File: src/rtl/program_loader.sv
// Byte-stream program loader: takes COUNT, N*4 data bytes (MSB first) and an XOR checksum,
// writes the assembled words into instruction RAM and releases the CPU on success.
module program_loader #(
  parameter int unsigned       DEPTH     = 16,
  parameter int unsigned       ADDR_W    = 16,
  parameter logic [ADDR_W-1:0] BASE_ADDR = '0
) (
  input  logic              clk,
  input  logic              rst,
  input  logic              start,
  input  logic              byte_valid,
  input  logic [7:0]        byte_data,
  output logic              byte_ready,
  output logic              mem_sel,
  output logic              mem_we,
  output logic [ADDR_W-1:0] mem_addr,
  output logic [31:0]       mem_wdata,
  output logic              cpu_hold,
  output logic              load_done,
  output logic              load_error
);

  // Wide enough to hold the word count DEPTH itself, not just DEPTH-1.
  localparam int unsigned IdxW = $clog2(DEPTH + 1);

  typedef enum logic [2:0] {
    StIdle,
    StCount,
    StAssemble,
    StWrite,
    StCheck,
    StDone,
    StError
  } state_e;

  state_e            state_q;
  logic [IdxW-1:0]   idx_q;
  logic [IdxW-1:0]   n_q;
  logic [1:0]        bcnt_q;
  logic [7:0]        csum_q;
  logic [23:0]       word_q;
  logic              mem_sel_q;
  logic              mem_we_q;
  logic [ADDR_W-1:0] mem_addr_q;
  logic [31:0]       mem_wdata_q;
  logic              cpu_hold_q;
  logic              load_done_q;
  logic              load_error_q;

  logic            xfer;
  logic            count_ok;
  logic [IdxW-1:0] idx_inc;

  assign xfer     = byte_valid && byte_ready;
  assign count_ok = (byte_data != 8'd0) && (32'(byte_data) <= DEPTH);
  assign idx_inc  = idx_q + IdxW'(1);

  // Ready depends on the state register only, never on byte_valid.
  always_comb begin
    byte_ready = 1'b0;
    unique case (state_q)
      StCount, StAssemble, StCheck: byte_ready = 1'b1;
      default:                      byte_ready = 1'b0;
    endcase
  end

  // Session FSM; outputs are registered alongside each state transition.
  always_ff @(posedge clk) begin
    if (!rst) begin
      state_q      <= StIdle;
      idx_q        <= '0;
      n_q          <= '0;
      bcnt_q       <= '0;
      csum_q       <= '0;
      word_q       <= '0;
      mem_sel_q    <= 1'b0;
      mem_we_q     <= 1'b0;
      mem_addr_q   <= '0;
      mem_wdata_q  <= '0;
      cpu_hold_q   <= 1'b1;
      load_done_q  <= 1'b0;
      load_error_q <= 1'b0;
    end else begin
      case (state_q)
        StIdle, StDone, StError: begin
          if (start) begin
            state_q      <= StCount;
            idx_q        <= '0;
            bcnt_q       <= '0;
            csum_q       <= '0;
            mem_sel_q    <= 1'b1;
            cpu_hold_q   <= 1'b1;
            load_done_q  <= 1'b0;
            load_error_q <= 1'b0;
          end
        end
        StCount: begin
          if (xfer) begin
            if (count_ok) begin
              n_q     <= IdxW'(byte_data);
              bcnt_q  <= '0;
              state_q <= StAssemble;
            end else begin
              mem_sel_q    <= 1'b0;
              load_error_q <= 1'b1;
              state_q      <= StError;
            end
          end
        end
        StAssemble: begin
          if (xfer) begin
            word_q <= {word_q[15:0], byte_data};
            csum_q <= csum_q ^ byte_data;
            bcnt_q <= bcnt_q + 2'd1;
            if (bcnt_q == 2'd3) begin
              mem_we_q    <= 1'b1;
              mem_addr_q  <= BASE_ADDR + ADDR_W'(idx_q);
              mem_wdata_q <= {word_q, byte_data};
              state_q     <= StWrite;
            end
          end
        end
        StWrite: begin
          mem_we_q <= 1'b0;
          idx_q    <= idx_inc;
          bcnt_q   <= '0;
          state_q  <= (idx_inc == n_q) ? StCheck : StAssemble;
        end
        StCheck: begin
          if (xfer) begin
            mem_sel_q <= 1'b0;
            if (byte_data == csum_q) begin
              load_done_q <= 1'b1;
              cpu_hold_q  <= 1'b0;
              state_q     <= StDone;
            end else begin
              load_error_q <= 1'b1;
              state_q      <= StError;
            end
          end
        end
        default: state_q <= StIdle;
      endcase
    end
  end

  assign mem_sel    = mem_sel_q;
  assign mem_we     = mem_we_q;
  assign mem_addr   = mem_addr_q;
  assign mem_wdata  = mem_wdata_q;
  assign cpu_hold   = cpu_hold_q;
  assign load_done  = load_done_q;
  assign load_error = load_error_q;

endmodule

File: config.mk
export PLATFORM = asap7
export DESIGN_NAME = program_loader
export DESIGN_NICKNAME = d
export VERILOG_FILES = /design/src/rtl/program_loader.sv
export SDC_FILE = /design/constraint.sdc
export NUM_CORES = 1
export LEC_CHECK = 0
export ABC_AREA = 1
export BUFFER_PORTS_ARGS = -buffer_cell BUFx2_ASAP7_75t_R
export CAP_MARGIN = 40
export CORE_MARGIN = 1
export CORE_UTILIZATION = 58
export CORNER = BC
export DETAILED_ROUTE_END_ITERATION = 10
export GPL_TIMING_DRIVEN = 0
export PLACE_DENSITY = 0.81
export REMOVE_ABC_BUFFERS = 1
export SLEW_MARGIN = 25
export SYNTH_ARGS = -nofsm -noshare
export SYNTH_HDL_FRONTEND = slang
export SYNTH_SLANG_ARGS = --single-unit
File: constraint.sdc
# times in ps, capacitances in fF
create_clock -name clk -period 260 [get_ports clk]
set_clock_uncertainty 10 [all_clocks]
set_input_delay 52 -clock clk [delete_from_list [all_inputs] [get_ports clk]]
set_output_delay 52 -clock clk [all_outputs]
set_load 5 [all_outputs]
==> results.yml, run 1 <==
sta:
  max_freq_mhz: 3920
  min_period_ps: 255
  period_share_pct: 98.1
  hold_viol: 0
  worst_pin_slew_ps: 116
  slew_headroom_pct: 63.7
  slew_violations: 0
  timing.hold.ws_ps: 13.9
  setup_violations: 0
min_path:
  hold_path_class: "input pin to flop"
  min_to: "mem_wdata[6]$_SDFFE_PN0P_"
  min-delay-start: "byte_data[6]"
  hold_path_depth: 2
yosys:
  ys_seq_area_share_pct: 39.9
  synth_seq_cells: 89
  netlist_top_cells_area: "DFFHQNx1, OA21x2, INVx1"
  post_synth_instance_area_um2: 65.1
  synth_cells: 529
  yosysUniqueCellTypes: 25
  yosysWarnings: 1
  yosys.area.top_type: "DFFHQNx1"
  syn_area_per_cell_um2: 0.123
  netlist.area_leader.share_pct: 39.9
floorplanning:
  coreArea_um2: 108
  ios: 66
  num_rows: 38
  dieWidth_um: 12.6
  start_util_pct: 60.3
  die_h_um: 12.6
  die_area_um2: 159
clocking:
  numCtsBuffers: 9
  cts_hold_buf: 0
  clock_path_buffers: 2
  cts-root-buf: "BUFx2"
  cts_sinks: 89
  h-tree-depth: 3
  cts_tree: "done"
  cts.reportedPaths.clkPinSlew_ps: 34
  worstSkewPairLatency_ps: 50
final_layout:
  final_common_cell: "INVx1"
  antenna_cells: 0
  nets: 591
  final_cell_mix: "INVx1, DFFHQNx1, OA21x2"
  fill_cells: 578
  syn2layout_area_growth_pct: 11.4
  drive_gt1_share_pct: 38.0
route:
  routed_wl_um: 1080
  drc_errors: 0
  first_pass_iters: 4
  wire_per_inst_um: 1.63
  vias: 4225
  drt-initial-drc-count: 71
  postRouteAntennaNets: 0
  via_per_inst: 6.40
pwr:
  power.total_uw: 1500
  p_sw_uw: 532
  intPower_uw: 963
  p_sw_share_pct: 35.6
  ir_drop_uv: 11100
  p_clk_share_pct: 24.2
  p_leak_uw: 0.0474
  powerDensity_nw_per_um2: 20600
  p_comb_share_pct: 33.5
  power_frac_seq_pct: 42.2
flow_run:
  cap_violations: 0
worst_setup_path:
  critical_path.max_stage_delay_ps: 54
  rrSetupSlack_ps: 5
  crit_chain: "INVx2 -> NOR2x2 -> NAND2x2 -> NOR2x2 -> INVx4 -> BUFx6f -> BUFx10 -> OA21x2 -> INVx1 -> AOI22x1"
  timing.rr.end: "mem_wdata[5]$_SDFFE_PN0P_"
  ff2ff_path_depth: 10
  worstSetupStartpointType: "flop"
  cp_slowest_cell: "DFFHQNx2"
  timing.rr.start: "state_q[0]$_SDFFE_PN0P_"
  worstPathRequired_ps: 286
  cp_max_fo: 15
  crit_path_end_kind: "flop"
  worstPathArrival_ps: 282
  critPathKind: "flop to flop"
  crit_top_cell: "NOR2x2"
global_route:
  gr-usage-all-layers_pct: 8.40
  grt_pass1_vias: 4067
  grt_pass1_wl_um: 1800
  grt_max_degree: 71
  overflow: 0
placed_design:
  numPortBuffers: 54
  gp_congestion: 0.517
  dp_hpwl_um: 742
run_status:
  status: "finished clean"
==> area by class of cell <==
| type | count | area (µm²) | area share, % |
|---|---|---|---|
| multi-input combinational | 302 | 31.9 | 44.0 |
| clock inverter | 3 | 0.496 | 0.683 |
| sequential | 89 | 26.0 | 35.8 |
| timing repair buffer | 62 | 5.04 | 6.95 |
| tap | 76 | 2.22 | 3.05 |
| inverter | 104 | 4.67 | 6.43 |
| tie | 11 | 0.481 | 0.663 |
| clock buffer | 13 | 1.72 | 2.37 |
==> metrics by stage <==
step	utilization, %	instance area, µm²	setup WS [ps]	TNS (ps)	instances
after floorplan	-	62.6	-33.9	-1009	503
after global placement	63.7	68.8	-82.9	-4002	633
after detailed placement	64.0	69.1	-86.2	-3063	635
after CTS	66.7	72.1	1.73	0	658
after global routing	67.2	72.6	-1.94	-1.94	660
final	67.2	72.6	4.86	0	660
==> synth_stat cells <==
cell type / number
NOR2x2: 3
NAND3x1: 10
OR3x1: 1
INVx2: 3
BUFx6f: 3
BUFx3: 3
BUFx2: 29
AOI21x1: 29
AO21x1: 17
NOR3x1: 2
AND2x2: 12
NAND2x2: 2
OR2x2: 2
DFFHQNx1: 89
NOR2x1: 40
OA211x2: 19
AOI22x1: 6
BUFx4f: 1
NAND2x1: 45
TIELOx1: 1
AND3x1: 3
INVx1: 101
OA21x2: 82
OAI21x1: 13
XOR2x2: 13
==> logic make-up (layout without fill, tap and decap cells) <==
| family | after synthesis | count (layout) | synth area share, % |
|---|---|---|---|
| AO/OA/AOI/OAI | 166 | 166 | 27.4 |
| XOR/XNOR | 13 | 13 | 3.20 |
| buffers and inverters | 140 | 182 | 11.6 |
| flip-flops | 89 | 89 | 39.9 |
| other | 1 | 11 | 0.0672 |
| AND/OR/NAND/NOR | 120 | 123 | 17.9 |
==> worst max-delay path by stage <==
stage | start | to | slack [ps] | cells past startpoint
2_1_floorplan | state_q[0]$_SDFFE_PN0P_ | mem_we$_SDFFE_PN0P_ | -34 | 7
4_1_cts | state_q[1]$_SDFFE_PN0P_ | byte_ready | 2 | 4
5_1_grt | state_q[0]$_SDFFE_PN0P_ | mem_wdata[5]$_SDFFE_PN0P_ | -2 | 10
3_5_place_dp | state_q[0]$_SDFFE_PN0P_ | mem_we$_SDFFE_PN0P_ | -86 | 7
6_report | state_q[0]$_SDFFE_PN0P_ | mem_wdata[5]$_SDFFE_PN0P_ | 5 | 10
3_3_place_gp | state_q[0]$_SDFFE_PN0P_ | mem_we$_SDFFE_PN0P_ | -83 | 7
==> layer usage <==
layer	part of all wire, %	up-vias	global-route usage, %	wire length [µm]
M4	7.7	53	2.32	83
M1	-	1748	-	-
M3	47	179	16.2	507
M6	0	0	0	0
M7	0	-	0	0
M5	4.5	0	3.49	48
M2	40	2245	19.2	435
==> repair_timing <==
| item | in CTS | in global routing |
|---|---|---|
| pin swaps | 1 | 1 |
| endpoints found under the setup margin | 55 | 3 |
| setup buffers | 4 | 1 |
| gates resized for setup | 6 | 4 |
| cloned | 3 | 0 |
==> registers in the layout, indices dropped and copies added (netlist names), 2 cells and up <==
name and count:
mem_wdata 32, word_q 24, csum_q 8, idx_q 5, mem_addr 5, n_q 5
state_q 3, bcnt_q 2
==> critical path: cells and delay by family (launching register included) <==
| kind | cells | cell delay, ps |
|---|---|---|
| flops | 1 | 54 |
| buf+inv | 5 | 81 |
| compound gates | 2 | 30 |
| simple gates | 3 | 55 |
==> power groups by stage <==
stage / clock [µW] / combinational (µW) / sequential (µW)
after CTS: 364 / 494 / 632
after global placement: 0 / 469 / 654
final: 362 / 502 / 632
after global routing: 379 / 527 / 635
after detailed placement: 0 / 478 / 655
after floorplan: 0 / 416 / 651
No activity file was read; power rests on OpenSTA's default activity.
==> run 2: changes to the inputs <==
--- a/config.mk
+++ b/config.mk
@@ -9,13 +9,15 @@
 export BUFFER_PORTS_ARGS = -buffer_cell BUFx2_ASAP7_75t_R
 export CAP_MARGIN = 40
 export CORE_MARGIN = 1
-export CORE_UTILIZATION = 58
+export CORE_UTILIZATION = 60
 export CORNER = BC
+export CTS_BUF_LIST = BUFx8_ASAP7_75t_R
 export DETAILED_ROUTE_END_ITERATION = 10
 export GPL_TIMING_DRIVEN = 0
-export PLACE_DENSITY = 0.81
+export PLACE_DENSITY = 0.84
 export REMOVE_ABC_BUFFERS = 1
-export SLEW_MARGIN = 25
+export SKIP_LAST_GASP = 1
+export SLEW_MARGIN = 0
 export SYNTH_ARGS = -nofsm -noshare
 export SYNTH_HDL_FRONTEND = slang
 export SYNTH_SLANG_ARGS = --single-unit
==> run 2 against run 1 <==
Via count increased by 1.1%. Combinational power shrank 1%. Non-clock buffer count up 1. Highest routed layer unchanged. Sequential power barely moved. Wire length rose by 3.9%. Utilization grew 1.6 points. Largest power group unchanged.
==> results.yml, run 2 (same netlist as run 1, synthesis figures left out) <==
pwr:
  powerDensity_nw_per_um2: 20700
  ir_drop_uv: 7710
  power.total_uw: 1510
  p_leak_uw: 0.0482
worst_setup_path:
  worstPathArrival_ps: 186
  crit_path_end_kind: "primary output"
  worstPathRequired_ps: 198
  critPathKind: "flop to primary output"
  ff2ff_path_depth: 9
  cp_max_fo: 7
  timing.rr.start: "state_q[0]$_SDFFE_PN0P_"
  timing.rr.end: "mem_wdata[5]$_SDFFE_PN0P_"
  worstSetupStartpointType: "flop"
  rrSetupSlack_ps: 16
sta:
  min_period_ps: 248
  worst_pin_slew_ps: 94.7
  setup_violations: 0
  slew_headroom_pct: 70.4
  period_share_pct: 95.2
  max_freq_mhz: 4040
  slew_violations: 0
  rsz0062_at_grt: "no"
  final.setup.worst_slack_ps: 12.4
  hold_viol: 0
route:
  routed_wl_um: 1120
  first_pass_iters: 4
  via_per_inst: 6.45
  drc_errors: 0
  drt-initial-drc-count: 99
  wire_per_inst_um: 1.69
  vias: 4272
  postRouteAntennaNets: 0
global_route:
  grt_pass1_vias: 4146
  grt_use_m4_pct: 2.87
  grt_pass1_wl_um: 1840
  m2_usage_pct: 20.5
  grt_max_degree: 71
  overflow: 0
  use_m3_pct: 18.2
  busiest_layer: "M2"
  gr-usage-all-layers_pct: 9.21
placed_design:
  dp_worst_setup_slack_ps: -84.3
  dp_cells: 634
  dp_hpwl_um: 752
  numPortBuffers: 54
  gp_congestion: 0.524
run_status:
  status: "finished clean"
final_layout:
  fin_cells: 662
  final_cell_mix: "INVx1, DFFHQNx1, OA21x2"
  nets: 593
  drive_gt1_share_pct: 37.5
  final_common_cell: "INVx1"
  syn2layout_area_growth_pct: 12.3
  largest_reg_flops: 32
  antenna_cells: 0
  fill_cells: 574
floorplanning:
  dieWidth_um: 12.4
  die_area_um2: 154
  die_h_um: 12.4
  num_rows: 38
  coreArea_um2: 106
  ios: 66
  start_util_pct: 61.2
clocking:
  cts.reportedPaths.clkPinSlew_ps: 15
  worstSkewPairLatency_ps: 42
  h-tree-depth: 3
  cts_sinks: 89
  clock_path_buffers: 2
  cts-root-buf: "BUFx8"
  cts_tree: "done"
  numCtsBuffers: 9
min_path:
  min_to: "mem_wdata[6]$_SDFFE_PN0P_"
  hold_path_depth: 2
  min-delay-start: "byte_data[6]"
  hold_path_class: "input pin to flop"
flow_run:
  cap_violations: 0
[run 2: worst max-delay path by stage]
stage,from,to,slack [ps],cells after the start
floorplan,state_q[0]$_SDFFE_PN0P_,mem_we$_SDFFE_PN0P_,-34,7
global placement,state_q[0]$_SDFFE_PN0P_,mem_we$_SDFFE_PN0P_,-83,7
detailed placement,state_q[0]$_SDFFE_PN0P_,mem_we$_SDFFE_PN0P_,-84,7
CTS,state_q[2]$_SDFFE_PN0P_,byte_ready,0.1,5
global route,state_q[0]$_SDFFE_PN0P_,mem_wdata[5]$_SDFFE_PN0P_,7,9
finish,state_q[1]$_SDFFE_PN0P_,byte_ready,12,4
[run 2: stage by stage]
| stage | instance area, µm² | TNS [ps] | hold WS [ps] | util (%) |
|---|---|---|---|---|
| 2_1_floorplan | 62.6 | -1009 | 25.2 | - |
| 3_3_place_gp | 68.8 | -3956 | 26.1 | 64.7 |
| 3_5_place_dp | 69.0 | -3063 | 26.2 | 64.9 |
| 4_1_cts | 72.3 | 0 | 23.7 | 68.0 |
| 5_1_grt | 73.1 | 0 | 22.6 | 68.8 |
| 6_report | 73.1 | 0 | 23.5 | 68.8 |
[run 2: routing by layer]
metal | wire length [µm] | up-vias | part of all wire (%)
M4 | 111 | 48 | 9.9
M5 | 41 | 0 | 3.7
M6 | 0 | 0 | 0
M3 | 531 | 224 | 48
M2 | 434 | 2247 | 39
M7 | 0 | - | 0
M1 | - | 1753 | -
[run 2: timing repair]
item,4_1_cts,5_1_grt
setup endpoints to repair,57,9
pin swaps,2,0
gates resized for setup,6,1
hold buffers,0,0
setup buffers,2,5
gates cloned,4,0
[run 2: final cells by class]
class	instances	area [µm²]	share of cell area [%]
flip-flops and latches	89	26.0	35.5
clock inverters	7	0.875	1.20
tie cells	11	0.481	0.658
repair buffers	63	5.31	7.26
multi-input cells	303	32.1	43.8
well taps	76	2.22	3.03
clock buffers	9	1.57	2.15
inverters	104	4.65	6.36
[run 2: where the power goes]
group | internal (µW) | leakage, µW | total (µW) | switching, µW
clock | 176 | 0.00188 | 383 | 206
sequential | 599 | 0.0146 | 634 | 34.9
combinational | 189 | 0.0317 | 497 | 308
total | 965 | 0.0482 | 1510 | 549
[run 2: critical path: stages (launching register included)]
cell,delay [ps]
DFFHQNx1,61
AND3x1,31
INVx1,17
NAND2x1,13
BUFx2,21
==> run 3: changes to the inputs <==
--- a/config.mk
+++ b/config.mk
@@ -8,13 +8,13 @@
 export ABC_AREA = 1
 export BUFFER_PORTS_ARGS = -buffer_cell BUFx2_ASAP7_75t_R
 export CAP_MARGIN = 40
-export CORE_MARGIN = 1
-export CORE_UTILIZATION = 60
+export CORE_UTILIZATION = 54
 export CORNER = BC
 export CTS_BUF_LIST = BUFx8_ASAP7_75t_R
+export CTS_CLUSTER_DIAMETER = 10
 export DETAILED_ROUTE_END_ITERATION = 10
 export GPL_TIMING_DRIVEN = 0
-export PLACE_DENSITY = 0.84
+export PLACE_DENSITY = 0.8
 export REMOVE_ABC_BUFFERS = 1
 export SKIP_LAST_GASP = 1
 export SLEW_MARGIN = 0
==> constraint.sdc (replaced) <==
# times in ps, capacitances in fF
create_clock -name clk -period 200 [get_ports clk]
set_clock_uncertainty 10 [all_clocks]
set_input_delay 40 -clock clk [delete_from_list [all_inputs] [get_ports clk]]
set_output_delay 40 -clock clk [all_outputs]
set_load 5 [all_outputs]
==> run 3 against run 2 <==
The run now ends with setup timing unresolved. Final area rose by 8.1%. Die area rose by 9.3%. Worst setup slack got worse by 31 ps. Largest cell class unchanged. Via count rose by 7.3%. Utilization fell by 1.7 points. Critical path depth rose by 1. Cell count rose by 5.6%. Sequential power rose by 31%. Clock power rose by 27%. Sequential share of layout area fell by 2.6 points.
==> results.yml, run 3 (same netlist as run 1, synthesis figures left out) <==
run_status:
  status: "finished with violations"
  violations: "setup timing"
min_path:
  hold_path_depth: 2
  hold_path_class: "input pin to flop"
  min_to: "mem_wdata[7]$_SDFFE_PN0P_"
  min-delay-start: "byte_data[7]"
route:
  wire_per_inst_um: 1.84
  wl_m4_um: 131
  postRouteAntennaNets: 0
  drt-initial-drc-count: 137
  drc_errors: 0
  routed_wl_um: 1290
  via_per_inst: 6.56
  first_pass_iters: 3
  wl_m2_um: 456
  vias: 4583
  routed-wl-m3_um: 650
global_route:
  gr-usage-all-layers_pct: 9.28
  m2_usage_pct: 20.3
  grt_pass1_wl_um: 2020
  overflow: 0
  grt_pass1_vias: 4425
  grt_use_m4_pct: 2.42
  use_m3_pct: 19.1
  grt_max_degree: 71
  busiest_layer: "M2"
worst_setup_path:
  worstPathRequired_ps: 150
  cp_max_fo: 6
  critPathKind: "flop to primary output"
  cp_slowest_cell: "DFFHQNx2"
  timing.rr.start: "state_q[0]$_SDFFE_PN0P_"
  worstPathArrival_ps: 168
  crit_path_end_kind: "primary output"
  timing.rr.end: "state_q[0]$_SDFFE_PN0P_"
  ff2ff_path_depth: 9
  rrSetupSlack_ps: -17
  cp_num_buf_inv: 2
  critical_path.max_stage_delay_ps: 54
  crit_family: "flip-flops"
  worstSetupStartpointType: "flop"
  crit_chain: "AO21x2 -> NOR2x1 -> INVx2 -> NAND2x1 -> BUFx3"
floorplanning:
  die_h_um: 13.0
  dieWidth_um: 13.0
  coreArea_um2: 118
  num_rows: 40
  die_area_um2: 168
  start_util_pct: 55.3
  ios: 66
final_layout:
  final_common_cell: "INVx1"
  seqCellArea_um2: 26.0
  drive_gt1_share_pct: 46.5
  nets: 627
  antenna_cells: 0
  final_cell_mix: "INVx1, DFFHQNx1, OA21x2"
  fill_cells: 559
  largest_reg_flops: 32
  multiInputGateArea_um2: 33.8
  syn2layout_area_growth_pct: 21.4
clocking:
  worstSkewPairLatency_ps: 42
  cts_hold_buf: 0
  cts_sinks: 89
  clock_path_buffers: 2
  h-tree-depth: 3
  cts.reportedPaths.clkPinSlew_ps: 13
  numCtsBuffers: 9
  cts-root-buf: "BUFx8"
  cts_tree: "done"
sta:
  slew_violations: 0
  final.setup.worst_slack_ps: -18.4
  worst_pin_slew_ps: 157
  min_period_ps: 218
  rsz0062_at_grt: "yes"
  setup_violations: 67
  hold_viol: 0
  slew_headroom_pct: 50.9
  period_share_pct: 109
  setup-tns-final_ps: -632
  timing.hold.ws_ps: 13.0
  max_freq_mhz: 4580
pwr:
  ir_drop_uv: 12200
  powerDensity_nw_per_um2: 27800
  power.total_uw: 2200
  p_leak_uw: 0.0566
placed_design:
  gp_congestion: 0.527
  dp_hpwl_um: 761
  numPortBuffers: 54
flow_run:
  cap_violations: 0
-- run 3: how the worst max path moves through the flow --
stage	startpoint	cells after the start	slack (ps)	to
2_1_floorplan	state_q[0]$_SDFFE_PN0P_	7	-94	mem_we$_SDFFE_PN0P_
3_3_place_gp	state_q[0]$_SDFFE_PN0P_	7	-144	mem_we$_SDFFE_PN0P_
3_5_place_dp	state_q[0]$_SDFFE_PN0P_	7	-143	mem_we$_SDFFE_PN0P_
4_1_cts	state_q[0]$_SDFFE_PN0P_	5	-18	byte_ready
5_1_grt	state_q[1]$_SDFFE_PN0P_	5	-25	byte_ready
6_report	state_q[0]$_SDFFE_PN0P_	5	-18	byte_ready
-- run 3: worst register-to-register path: stages, from the launching register on --
cell      delay [ps]
DFFHQNx2          54
INVx3             16
NOR2x2            13
BUFx6f            15
OAI21x1           20
OAI21x1           16
BUFx6f            18
OR2x6             22
AND2x2            17
NOR2x1             8
-- run 3: what timing repair did --
| item | CTS | global route |
|---|---|---|
| gates resized for setup | 47 | 28 |
| setup buffers | 28 | 8 |
| endpoints found under the setup margin | 88 | 87 |
| cloned | 8 | 2 |
| pin swaps | 29 | 14 |
| endpoints found under the hold margin | 0 | 0 |
-- run 3: metrics by stage --
stage	instances	worst slack, ps	area, µm²	util [%]
final	699	-18.4	79.0	67.1
after global routing	699	-24.7	79.0	67.1
after CTS	689	-17.9	76.6	65.0
after detailed placement	638	-143	69.2	58.7
after global placement	637	-144	68.9	58.5
after floorplan	503	-93.9	62.6	-
-- run 3: final cells by class --
| cell class | count | share of cell area, % |
|---|---|---|
| clock buffers | 10 | 2.21 |
| clock inverters | 5 | 0.498 |
| flip-flops and latches | 89 | 32.9 |
| inverters | 104 | 6.14 |
| repair inverters | 1 | 0.111 |
| well taps | 80 | 2.95 |
| repair buffers | 94 | 11.8 |
| tie cells | 11 | 0.609 |
| multi-input cells | 305 | 42.8 |
-- run 3: power breakdown --
part / total (µW) / switching, µW / internal [µW] / leakage, µW
logic: 881 / 486 / 395 / 0.0400
registers: 828 / 45.9 / 782 / 0.0148
clock network: 487 / 247 / 240 / 0.00180
-- run 3: layer usage --
metal / vias up / part of all wire [%]
M1: 1822 / -
M7: - / 0
M4: 49 / 10
M5: 0 / 3.9
M2: 2464 / 35
M6: 0 / 0
M3: 248 / 50
